### src/rtl/spi_reg_pkg.sv
// rtl/spi_reg_pkg.sv - shared types and constants for the SPI register bridge
// Purpose: FSM state encoding, command byte layout and address width used by
//          spi_reg_ctrl and its testbench.
// Ports:   none (package).
package spi_reg_pkg;

  localparam int ADDR_W     = 7;
  localparam int CMD_RD_BIT = 7;

  typedef enum logic [2:0] {
    IDLE,
    CMD,
    WR_DATA,
    WR_BUS,
    RD_BUS,
    RD_WAIT
  } state_t;

  // Register addresses wrap at the top of the 7-bit space.
  function automatic logic [ADDR_W-1:0] addr_incr(input logic [ADDR_W-1:0] a);
    return a + 1'b1;
  endfunction

endpackage

### src/rtl/spi_reg_timeout.sv
// rtl/spi_reg_timeout.sv - register-bus acknowledge timeout counter
// Purpose: counts cycles of an outstanding register access; expire is high
//          during the ACK_TIMEOUT-th cycle since start.
// Ports:   clk, rst (sync, active-high)
//          start  - begin counting from zero (access issued)
//          clear  - stop and zero the counter (access finished or abandoned)
//          expire - access has been outstanding for ACK_TIMEOUT cycles
module spi_reg_timeout #(
  parameter int ACK_TIMEOUT = 16
) (
  input  logic clk,
  input  logic rst,
  input  logic start,
  input  logic clear,
  output logic expire
);

  localparam int CW = $clog2(ACK_TIMEOUT + 1);

  logic [CW-1:0] cnt;
  logic          active;

  always_ff @(posedge clk) begin
    if (rst) begin
      cnt    <= '0;
      active <= 1'b0;
    end else if (clear) begin
      cnt    <= '0;
      active <= 1'b0;
    end else if (start) begin
      cnt    <= '0;
      active <= 1'b1;
    end else if (active) begin
      cnt <= cnt + 1'b1;
    end
  end

  // The owner clears on expire, so cnt never runs past ACK_TIMEOUT-1.
  assign expire = active && (cnt == CW'(ACK_TIMEOUT - 1));

endmodule

### src/rtl/spi_reg_ctrl.sv
// rtl/spi_reg_ctrl.sv - SPI slave byte stream to register bus bridge
// Purpose: first byte of each SPI transaction is a command (bit7 read,
//          bits[6:0] address); following bytes write registers or clock out
//          register read data on MISO.
// Config:  SPI_REG_CTRL_AUTOINC_EN - defined: address increments (mod 128)
//          after each access; undefined: address fixed for the transaction.
// Ports:   clk, rst (sync, active-high)
//          spi_data_out/spi_data_stb - received byte and its valid pulse
//          spi_tsx_start             - chip-select assertion pulse
//          spi_data_in               - next byte shifted out on MISO
//          reg_addr/reg_wdata/reg_we/reg_re/reg_rdata/reg_ack - register bus
//          busy, err_overrun, err_timeout (sticky), err_clr
module spi_reg_ctrl
  import spi_reg_pkg::*;
#(
  parameter logic [7:0] IDLE_BYTE   = 8'h00,
  parameter int         ACK_TIMEOUT = 16
) (
  input  logic              clk,
  input  logic              rst,
  input  logic [7:0]        spi_data_out,
  input  logic              spi_data_stb,
  input  logic              spi_tsx_start,
  output logic [7:0]        spi_data_in,
  output logic [ADDR_W-1:0] reg_addr,
  output logic [7:0]        reg_wdata,
  output logic              reg_we,
  output logic              reg_re,
  input  logic [7:0]        reg_rdata,
  input  logic              reg_ack,
  output logic              busy,
  output logic              err_overrun,
  output logic              err_timeout,
  input  logic              err_clr
);

  state_t            state, state_d;
  logic [ADDR_W-1:0] addr_d, addr_adv;
  logic [7:0]        wdata_d, din_d;
  logic              we_d, re_d;
  logic              ovr_set, to_set;
  logic              tmr_start, tmr_clear, tmr_expire;

`ifdef SPI_REG_CTRL_AUTOINC_EN
  assign addr_adv = addr_incr(reg_addr);
`else
  assign addr_adv = reg_addr;
`endif

  spi_reg_timeout #(.ACK_TIMEOUT(ACK_TIMEOUT)) u_timeout (
    .clk    (clk),
    .rst    (rst),
    .start  (tmr_start),
    .clear  (tmr_clear),
    .expire (tmr_expire)
  );

  always_ff @(posedge clk) begin
    if (rst) begin
      state       <= IDLE;
      spi_data_in <= IDLE_BYTE;
      reg_addr    <= '0;
      reg_wdata   <= '0;
      reg_we      <= 1'b0;
      reg_re      <= 1'b0;
      err_overrun <= 1'b0;
      err_timeout <= 1'b0;
    end else begin
      state       <= state_d;
      spi_data_in <= din_d;
      reg_addr    <= addr_d;
      reg_wdata   <= wdata_d;
      reg_we      <= we_d;
      reg_re      <= re_d;
      // Sticky flags; a new error in the clearing cycle survives.
      err_overrun <= ovr_set | (err_overrun & ~err_clr);
      err_timeout <= to_set  | (err_timeout & ~err_clr);
    end
  end

  always_comb begin
    state_d   = state;
    addr_d    = reg_addr;
    wdata_d   = reg_wdata;
    we_d      = reg_we;
    re_d      = reg_re;
    din_d     = spi_data_in;
    ovr_set   = 1'b0;
    to_set    = 1'b0;
    tmr_start = 1'b0;
    tmr_clear = 1'b0;

    if (spi_tsx_start) begin
      // Abandon whatever was in flight; a late reg_ack lands in CMD and is ignored.
      state_d   = CMD;
      we_d      = 1'b0;
      re_d      = 1'b0;
      din_d     = IDLE_BYTE;
      tmr_clear = 1'b1;
    end else begin
      case (state)
        CMD: begin
          if (spi_data_stb) begin
            addr_d = spi_data_out[ADDR_W-1:0];
            if (spi_data_out[CMD_RD_BIT]) begin
              re_d      = 1'b1;
              state_d   = RD_BUS;
              tmr_start = 1'b1;
            end else begin
              state_d = WR_DATA;
            end
          end
        end
        WR_DATA: begin
          if (spi_data_stb) begin
            wdata_d   = spi_data_out;
            we_d      = 1'b1;
            state_d   = WR_BUS;
            tmr_start = 1'b1;
          end
        end
        WR_BUS: begin
          ovr_set = spi_data_stb;
          if (reg_ack || tmr_expire) begin
            we_d      = 1'b0;
            addr_d    = addr_adv;
            state_d   = WR_DATA;
            tmr_clear = 1'b1;
            to_set    = !reg_ack;
          end
        end
        RD_BUS: begin
          ovr_set = spi_data_stb;
          if (reg_ack || tmr_expire) begin
            re_d      = 1'b0;
            din_d     = reg_ack ? reg_rdata : IDLE_BYTE;
            addr_d    = addr_adv;
            state_d   = RD_WAIT;
            tmr_clear = 1'b1;
            to_set    = !reg_ack;
          end
        end
        RD_WAIT: begin
          // The byte just received is a dummy; its arrival means MISO data was consumed.
          if (spi_data_stb) begin
            re_d      = 1'b1;
            state_d   = RD_BUS;
            tmr_start = 1'b1;
          end
        end
        default: ;
      endcase
    end
  end

  assign busy = (state != IDLE);

endmodule

### config.mk
export PLATFORM = asap7
export DESIGN_NAME = spi_reg_ctrl
export DESIGN_NICKNAME = d
export VERILOG_FILES = /design/src/rtl/spi_reg_pkg.sv /design/src/rtl/spi_reg_timeout.sv /design/src/rtl/spi_reg_ctrl.sv
export SDC_FILE = /design/constraint.sdc
export NUM_CORES = 1
export LEC_CHECK = 0
export ABC_AREA = 1
export BUFFER_PORTS_ARGS = -buffer_cell BUFx2_ASAP7_75t_R
export CAP_MARGIN = 20
export CORE_AREA = 1.2 1.2 10.1 7.7
export CORNER = BC
export DETAILED_ROUTE_END_ITERATION = 6
export DIE_AREA = 0 0 11.3 8.9
export PLACE_DENSITY = 0.75
export SYNTH_ARGS = -nofsm -noshare
export SYNTH_HDL_FRONTEND = slang
export SYNTH_SLANG_ARGS = --single-unit
export TNS_END_PERCENT = 30
### constraint.sdc
# times in ps, capacitances in fF
create_clock -name clk -period 160 [get_ports clk]
set_input_delay 16 -clock clk [delete_from_list [all_inputs] [get_ports clk]]
set_output_delay 16 -clock clk [all_outputs]
set_load 1 [all_outputs]
# Yosys cells after proc, flatten, opt, wreduce, memory -nomap -nowiden
# Cells that the tools add are included.
# totals
inputBits	22
reg_bits	36
wordCells	83
# classes
bitwise_logic	6
addsub	1
mux	28
n_reduce_logical	20
eq_ne	17
# op_table
operator	count
$mux 3	6
$mux 1	17
$ne 3x3->1 const B	5
$pmux 3 s5	1
$ne 2x2->1 const B	6
$reduce_and 6->1	2
$reduce_and 3->1	3
$mux 8	1
$reduce_or 2->1	4
$eq 3x2->1 const B	2
$eq 3x3->1 const B	2
$reduce_bool 3->1	2
$reduce_bool 6->1	1
$add 5x1->5 const B	1
$eq 5x4->1 const B	1
$reduce_and 5->1	1
$reduce_bool 5->1	1
$pmux 1 s2	2
$eq 3x1->1 const B	1
$pmux 1 s3	1
$reduce_or 3->1	1
$and 1x1->1	2
$not 1->1	2
$or 1x1->1	2
other kinds (5)	5

# Logic depth before layout (Yosys ltp)
# Gate-level depths: netlist (run 1).
# depth
word_depth	7
ltp_mapped	8
mapped_depth_nobuf	8

# Hierarchy
# A second synthesis (run 1) with hierarchy kept.
# unflattened
cells_unflattened	202
area_unflattened_um2	26.681
# modules_own_cells
mod	instances	seq_area_each_um2	area_per_inst_um2	cells_each
spi_reg_ctrl	1	8.748	22.337	169
spi_reg_timeout	1	1.750	4.345	33

# Worst setup path before layout (run 1)
# No wires, ideal clock.
# synth_timing
path_type	flip-flop to flip-flop
from	register state[2]
to	register reg_addr[0]
path_slack_ps	-22.0
synth_period_minus_slack_ps	182.0
setup_ps	15.1
required_time_ps	144.9
t_arrival_ps	166.9
path_buffers	2
stages_incl_launch_ff	7
path_cell_list	DFFHQNx1 INVx3 OR4x1 BUFx3 BUFx3 AOI21x1 OA21x2
# synth_via
elab_chain_cells	2
# synth_lines
item	line_no	rtl
from (decl)	spi_reg_ctrl.sv:37	state_t state, state_d;
from (signal assigned)	spi_reg_ctrl.sv:69	state <= state_d;
$eq 3x1->1	spi_reg_ctrl.sv:101	case (state)
$reduce_and 3->1 (no line)	-	
to (signal assigned)	spi_reg_ctrl.sv:71	reg_addr <= addr_d;
to (decl)	spi_reg_ctrl.sv:25	output logic [ADDR_W-1:0] reg_addr,
# No other way between the ends.
# A chain may end at the register's enable or synchronous reset.

# Final worst setup path (run 1)
# layout_timing
from	register u_timeout.cnt[1]
to	register spi_data_in[5]
# layout_via
elab_chain_cells	4
# layout_lines
item	line_no	rtl
from (decl)	spi_reg_timeout.sv:20	logic [CW-1:0] cnt;
from (signal assigned)	spi_reg_timeout.sv:34	cnt <= cnt + 1'b1;
$eq 5x4->1	spi_reg_timeout.sv:39	assign expire = active && (cnt == CW'(ACK_TIMEOUT - 1));
$logic_and 1x1->1	spi_reg_timeout.sv:39	
$logic_or 1x1->1	spi_reg_ctrl.sv:134	if (reg_ack || tmr_expire) begin
$reduce_and 2->1 (no line)	-	
to (signal assigned)	spi_reg_ctrl.sv:70	spi_data_in <= din_d;
to (decl)	spi_reg_ctrl.sv:24	output logic [7:0] spi_data_in,
# No other way between the ends.

==> metrics.md, run 1 <==
| Metric | Value |
|---|---|
| Final period util | `101%` |
| Utilization after layout | `about 63%` |
| Crit path buf inv count | `0` |
| Hold path startpoint | `spi_data_out[0]` |
| Vias in the first global route | `roughly 1900` |
| CTS root buffer | `BUFx2` |
| Most frequent CP cell | `NAND2x1` |
| Hpwl dp | `just over 400 µm` |
| Endpoint class of the critical path | `flop` |
| CP max stage delay | `roughly 44 ps` |
| Total number of vias | `approximately 2000` |
| RSZ-0062 raised after global routing | `yes` |
| Post-DP Area | `~32 µm²` |
| Area of the multi-input gates | `approximately 13 µm²` |
| CTS sink count | `36` |
| WHS | `around 3.5 ps` |
| H-tree Lvls | `2` |
| Post-route DRC | `0` |
| Hold Vio Cnt, Final | `0` |
| Synth top area cells | `DFFHQNx1, NOR2x1, INVx1` |
| Flip-flop and latch area | `10.5 µm²` |
| Diodes inserted | `0` |
| Slew HR | `approximately 84%` |
| Global route total overflow | `0` |
| Register area share after synthesis | `about two fifths` |
| WL/cell | `approximately 1.5 µm` |
| Finished Cell Area | `about 35 µm²` |
| Final wirelength | `a little over 500 µm` |
| Core Footprint | `55.0 µm²` |
| TritonCTS clock tree | `done` |
| Worst-Skew Late Latency | `39 ps` |
| Fin nets | `317` |
| Worst R2R Setup Slack | `-1 ps` |
| Post-Syn Area | `25.9 µm²` |
| Crit-path slowest cell | `DFFHQNx1` |
| First-pass GRT wire length | `825 µm` |
| Routability congestion estimate | `about 0.54` |
| Fill count | `between 200 and 300` |
| CP required | `about 190 ps` |
| Library cells used by synthesis | `28` |
| # IOs | `50` |
| Crit path to | `spi_data_in[5]$_SDFFE_PP0P_` |
| Antenna Nets Post-Route | `0` |
| Failing checks | `negative setup slack` |
| Leakage | `0.0238 µW` |
| Die area | `approximately 100 µm²` |
| Synth top area share | `between 40% and 50%` |
| Rows | `23` |
| CP startpoint | `u_timeout.cnt[1]$_SDFFE_PP0P_` |
| Final worst path period need | `around 160 ps` |
| Worst setup margin | `-1.28 ps` |
| Via-to-Cell Ratio | `5.89` |
| Post-Syn Instances | `slightly above 200` |
| Largest area contributor in the netlist | `DFFHQNx1` |
| Total track usage | `6.61%` |
| Die width | `approximately 11 µm` |
| CP Class | `flop to flop` |
| CTS Buffer Depth | `2` |
| Setup violations, final | `6` |
| Cell Pwr Density | `between 15000 and 20000 mW/mm²` |
| VDD IR max | `6460 µV` |
| Syn Area/Cell | `between 0.1 and 0.15 µm²` |
| Port buffer count | `49` |
| Setup Skew | `roughly 3.7 ps` |
| Measured slew at the worst slew-check pin | `~52 ps` |
| Worst flop-to-flop path startpoint | `u_timeout.cnt[1]$_SDFFE_PP0P_` |
| Share of cells above drive strength 1 | `between 40% and 50%` |
| Commonest cells post-synth | `DFFHQNx1, INVx1, NOR2x1` |
| Most common cell in the netlist | `DFFHQNx1` |
| FFs w/ async S/R, synth | `0%` |
| Max-Cap Viols | `0` |
| Initial drt markers | `38` |
| Fmax | `6200 MHz` |
| Area Overhead vs Synth | `33.8%` |
| Crit path max-delay family | `simple AND/OR/NAND/NOR gates` |
| Largest net degree at the start of global routing | `12` |
| Outcome | `complete, but fails checks` |
| Crit path DAT | `about 190 ps` |
| CP Cell Sequence | `NOR2x1, NAND2x1, OAI21x1, NAND2x1, AO21x1, AND2x2` |
| Crit path depth | `6` |
| TritonRoute pass-1 iters | `2` |
| Final count of pins violating max slew | `0` |
| Initial Utilization | `between 40% and 50%` |
| Chip height | `roughly 8.9 µm` |
| Synth Warn # | `1` |
| Net count after synthesis | `226` |
| FF+latch count, synth | `36` |
| Setup TNS | `-4.34 ps` |
| Cts bufs inserted | `5` |
| Worst r2r path cells | `6` |
| Critical path startpoint category | `flop` |
| Max FO, Critical Path | `10` |
| Synth Flop Type | `DFFHQNx1` |
| R2R Path End | `spi_data_in[5]$_SDFFE_PP0P_` |
| Clk pin slew, worst setup/hold paths | `25 ps` |
| Hold crit path type | `input port to flop` |
==> registers in the layout, indices dropped and copies added (netlist names) <==
name              cells
reg_wdata             8
spi_data_in           8
reg_addr              7
u_timeout.cnt         5
state                 3
err_overrun           1
err_timeout           1
reg_re                1
reg_we                1
u_timeout.active      1
==> cells by family (layout without fill, tap and decap cells) <==
family | after synthesis | in the layout | share of synthesized area [%]
DFF | 36 | 36 | 40.5
AOI/OAI and AO/OA | 46 | 46 | 20.5
xor gates and xnor gates | 2 | 2 | 1.24
and+or+nand+nor | 73 | 73 | 27.6
adders and majority gates | 1 | 1 | 0.506
buffers and inverters | 46 | 138 | 9.67
==> worst min path at each step <==
stage | to | cells past startpoint
6_report | reg_addr[0]$_SDFFE_PP0P_ | 3
5_1_grt | reg_addr[0]$_SDFFE_PP0P_ | 3
4_1_cts | reg_addr[0]$_SDFFE_PP0P_ | 3
3_5_place_dp | reg_addr[5]$_SDFFE_PP0P_ | 3
3_3_place_gp | reg_addr[5]$_SDFFE_PP0P_ | 3
2_1_floorplan | reg_addr[1]$_SDFFE_PP0P_ | 2
==> final cells by class <==
type | count | share of cell area, %
clock buffers | 7 | 1.72
clock inverters | 1 | 0.210
inverters | 38 | 5.04
multi-input cells | 122 | 37.3
flip-flops and latches | 36 | 30.4
well taps | 46 | 3.87
repair buffers | 92 | 21.5
==> layer usage <==
| layer | GRT usage (%) | part of all wire, % | wire length, µm |
|---|---|---|---|
| M2 | 14.0 | 39 | 201 |
| M3 | 11.4 | 43 | 220 |
| M4 | 2.57 | 7.8 | 40 |
| M5 | 4.86 | 9.9 | 51 |
| M6 | 0 | 0 | 0 |
| M7 | 0 | 0 | 0 |
==> worst min-delay path: stages <==
cell    delay (ps)
BUFx2           10
BUFx2           13
OA21x2          16
==> report_power, final <==
| group | total (µW) | internal (µW) | switching [µW] | leakage (µW) |
|---|---|---|---|---|
| logic | 98.0 | 47.5 | 50.4 | 0.0173 |
| registers | 350 | 345 | 4.76 | 0.00606 |
| clock network | 191 | 75.4 | 115 | 0.000440 |
==> what timing repair did <==
action	CTS	global route
pin swaps	2	4
hold endpoints to repair	10	0
endpoints found under the setup margin	11	20
hold buffers	10	0
setup buffers	5	2
resized for setup	5	1
==> stage by stage <==
step / instances / setup WS, ps / power [µW]
floorplan: 204 / -13.0 / 419
global placement: 317 / -3.88 / 450
detailed placement: 317 / -6.49 / 451
CTS: 340 / -0.787 / 640
global route: 342 / -7.73 / 657
finish: 342 / -1.28 / 638
==> cells in the final DEF (no fill, tap or decap), types with 3 or more instances in the layout <==
| cell type | count |
|---|---|
| AOI21x1 | 5 |
| NOR2x1 | 19 |
| AOI211x1 | 6 |
| OR4x1 | 11 |
| NOR2x2 | 5 |
| INVx3 | 3 |
| DFFHQNx1 | 33 |
| BUFx6f | 4 |
| AND3x1 | 9 |
| AND2x2 | 10 |
| OA21x2 | 6 |
| INVx1 | 34 |
| NAND2x1 | 11 |
| DFFHQNx2 | 3 |
| OA211x2 | 8 |
| NAND2x2 | 3 |
| AO21x1 | 11 |
| BUFx3 | 31 |
| OAI21x1 | 8 |
| BUFx2 | 62 |
Note: power is estimated with default switching activity, not from simulation.
==> inputs of run 2 (changes only) <==
--- a/config.mk
+++ b/config.mk
@@ -6,12 +6,12 @@
 export NUM_CORES = 1
 export LEC_CHECK = 0
 export ABC_AREA = 1
-export BUFFER_PORTS_ARGS = -buffer_cell BUFx2_ASAP7_75t_R
 export CAP_MARGIN = 20
-export CORE_AREA = 1.2 1.2 10.1 7.7
+export CORE_AREA = 1 1 9.3 7
 export CORNER = BC
 export DETAILED_ROUTE_END_ITERATION = 6
-export DIE_AREA = 0 0 11.3 8.9
+export DIE_AREA = 0 0 10.3 8
+export DONT_BUFFER_PORTS = 1
 export PLACE_DENSITY = 0.75
 export SYNTH_ARGS = -nofsm -noshare
 export SYNTH_HDL_FRONTEND = slang
==> metrics.md, run 2 (synthesized netlist as in run 1, its figures left out) <==
| Metric | Value |
|---|---|
| Total track usage | `7.76% (+1.2 points)` |
| Post-DP Area | `28.6 µm² (-12%)` |
| Final count of pins violating max slew | `0 (unchanged)` |
| Cts bufs inserted | `5 (unchanged)` |
| CTS sink count | `36 (unchanged)` |
| Rows | `21 (-8.7%)` |
| Leakage | `0.0220 µW (-7.4%)` |
| Fmax | `6060 MHz (-2.3%)` |
| Worst r2r path cells | `8 (+2)` |
| Cell Count, Final, Fillers Out | `315 (-7.9%)` |
| Fill count | `215 (-23%)` |
| Biggest regs | `reg_wdata: 8 flops, spi_data_in: 8 flops, reg_addr: 7 flops` |
| NetSw | `164 µW (-3.9%)` |
| Area Overhead vs Synth | `27.0%` |
| Slew HR | `86.8% (+3.1 points)` |
| Worst-Skew Late Latency | `39 ps (about the same)` |
| Chip height | `8 µm (-10%)` |
| Die area | `82.4 µm² (-18%)` |
| Worst flop-to-flop path startpoint | `state[1]$_SDFFE_PP0P_` |
| Logic pwr share | `14.8% (-0.5 points)` |
| Flip-flop and latch area | `10.5 µm² (unchanged)` |
| Initial drt markers | `17 (-55%)` |
| RSZ-0062 raised after global routing | `yes` |
| Final wirelength | `530 µm (+3.3%)` |
| Crit path to | `state[2]$_SDFFE_PP0P_` |
| Critical path startpoint category | `flop` |
| H-tree Lvls | `2 (unchanged)` |
| Max FO, Critical Path | `6 (-4)` |
| Clk pin slew, worst setup/hold paths | `25 ps (about the same)` |
| TritonRoute pass-1 iters | `2 (unchanged)` |
| Final period util | `103% (+2.4 points)` |
| Share of cells above drive strength 1 | `45.1% (-4.3 points)` |
| CP Class | `flop to flop` |
| WL/cell | `1.68 µm (+12%)` |
| Failing checks | `negative setup slack` |
| Die width | `10.3 µm (-8.8%)` |
| Routability congestion estimate | `0.524 (-3.5%)` |
| Setup Skew | `3.65 ps (-0.00503 ps)` |
| CP startpoint | `state[1]$_SDFFE_PP0P_` |
| Core Footprint | `46.8 µm² (-15%)` |
| CTS Buffer Depth | `2 (unchanged)` |
| Outcome | `complete, but fails checks` |
| Vias in the first global route | `1826 (-3.4%)` |
| Worst setup margin | `-5.08 ps (-3.80 ps)` |
| Net Sw Frac | `25.8% (-0.87 points)` |
| Antenna Nets Post-Route | `0 (unchanged)` |
| Hpwl dp | `382 µm (-6.5%)` |
| Most frequent cells in the layout | `BUFx2, INVx1, DFFHQNx1` |
| Setup violations, final | `13 (+7)` |
| Worst R2R Setup Slack | `-5 ps (-4 ps)` |
| Hold crit path type | `input port to flop` |
| Overall power | `634 µW (-0.60%)` |
| Max-Cap Viols | `0 (unchanged)` |
| Clock group share of total power | `30.0% (+0.2 points)` |
| Largest net degree at the start of global routing | `15 (+3)` |
| Port buffer count | `0 (-100%)` |
| Diodes inserted | `0 (unchanged)` |
| Final worst path period need | `165 ps (+3.80 ps)` |
| Measured slew at the worst slew-check pin | `42.3 ps (-9.87 ps)` |
| Global route total overflow | `0 (unchanged)` |
| Via-to-Cell Ratio | `6.39 (+8.6%)` |
| Endpoint class of the critical path | `flop` |
| # IOs | `50 (unchanged)` |
| First-pass GRT wire length | `835 µm (+1.2%)` |
| VDD IR max | `6390 µV (-1.1%)` |
| Cell Pwr Density | `19300 mW/mm² (+4.7%)` |
| CP required | `190 ps (about the same)` |
| Total number of vias | `2014 (+0.050%)` |
| R2R Path End | `state[2]$_SDFFE_PP0P_` |
| Crit path DAT | `195 ps (+3 ps)` |
| Finished Cell Area | `32.9 µm² (-5.1%)` |
| Fin nets | `294 (-7.3%)` |
| Hold Vio Cnt, Final | `0 (unchanged)` |
| Post-route DRC | `0 (unchanged)` |
| Initial Utilization | `55.4% (+8.2 points)` |
| TritonCTS clock tree | `done` |
| Dpl cells | `262 (-17%)` |
| Most common cell after layout, fill and taps aside | `BUFx2` |
| Area of the multi-input gates | `13.0 µm² (+0.34%)` |
| Int Power | `471 µW (+0.59%)` |
| Sequential share of power | `55.2% (+0.4 points)` |
| CTS root buffer | `BUFx2` |
| Setup TNS | `-28.3 ps (-24.0 ps)` |
==> run 2: routing by layer <==
| layer | up-vias | part of all wire (%) | wire length, µm | global-route usage, % |
|---|---|---|---|---|
| M7 | - | 0 | 0 | 0 |
| M6 | 0 | 0 | 0 | 0 |
| M5 | 0 | 6.4 | 34 | 3.80 |
| M4 | 47 | 13 | 69 | 3.16 |
| M3 | 158 | 44 | 233 | 14.7 |
| M2 | 1011 | 36 | 191 | 16.6 |
| M1 | 798 | - | - | - |
==> run 2: worst min path at each step <==
stage                    startpoint                  endpoint  slack, ps  cells after the start
floorplan           spi_data_out[1]  reg_addr[1]$_SDFFE_PP0P_         20                      2
global placement                rst     state[0]$_SDFFE_PP0P_         13                      1
detailed placement              rst     state[0]$_SDFFE_PP0P_         13                      1
CTS                 spi_data_out[7]       reg_re$_SDFFE_PP0P_       0.04                      4
global route        spi_data_out[7]       reg_re$_SDFFE_PP0P_       0.04                      4
finish              spi_data_out[7]       reg_re$_SDFFE_PP0P_        0.6                      4
==> run 2: critical path, cell delays in order (launching register included) <==
cell and delay [ps]:
DFFHQNx2 59, INVx3 14, NAND2x2 12, NOR2x2 11, NOR2x2 11, NOR2x2 13
BUFx3 16, OAI21x1 8, AOI21x1 9
==> run 2: repair_timing <==
action	4_1_cts	5_1_grt
setup endpoints to repair	18	22
setup buffers	2	4
gates resized for setup	2	1
pin swaps	5	8
hold buffers	30	9
endpoints found under the hold margin	23	6
==> run 2: area by class of cell <==
cell class	instances	share of cell area [%]
Clock buffer	8	2.04
Inverter	38	5.31
Multi-Input combinational cell	122	39.4
Sequential cell	36	32.0
Tap cell	42	3.72
Timing Repair Buffer	69	17.5
==> run 2: metrics by stage <==
step	util (%)	hold slack (ps)	setup WS, ps
after floorplan	-	20.1	-13.0
after global placement	61.2	12.7	-1.09
after detailed placement	61.2	12.7	-5.77
after CTS	68.0	0.0366	-3.79
after global routing	70.3	0.0446	-10.4
final	70.3	0.572	-5.08
==> run 2: power by group through the flow <==
stage          Clock (µW)  Sequential [µW]  Combinational [µW]
5_1_grt               201              351                97.8
6_report              190              350                94.1
3_3_place_gp            0              364                62.1
4_1_cts               194              350                87.8
3_5_place_dp            0              364                63.4
2_1_floorplan           0              363                57.0
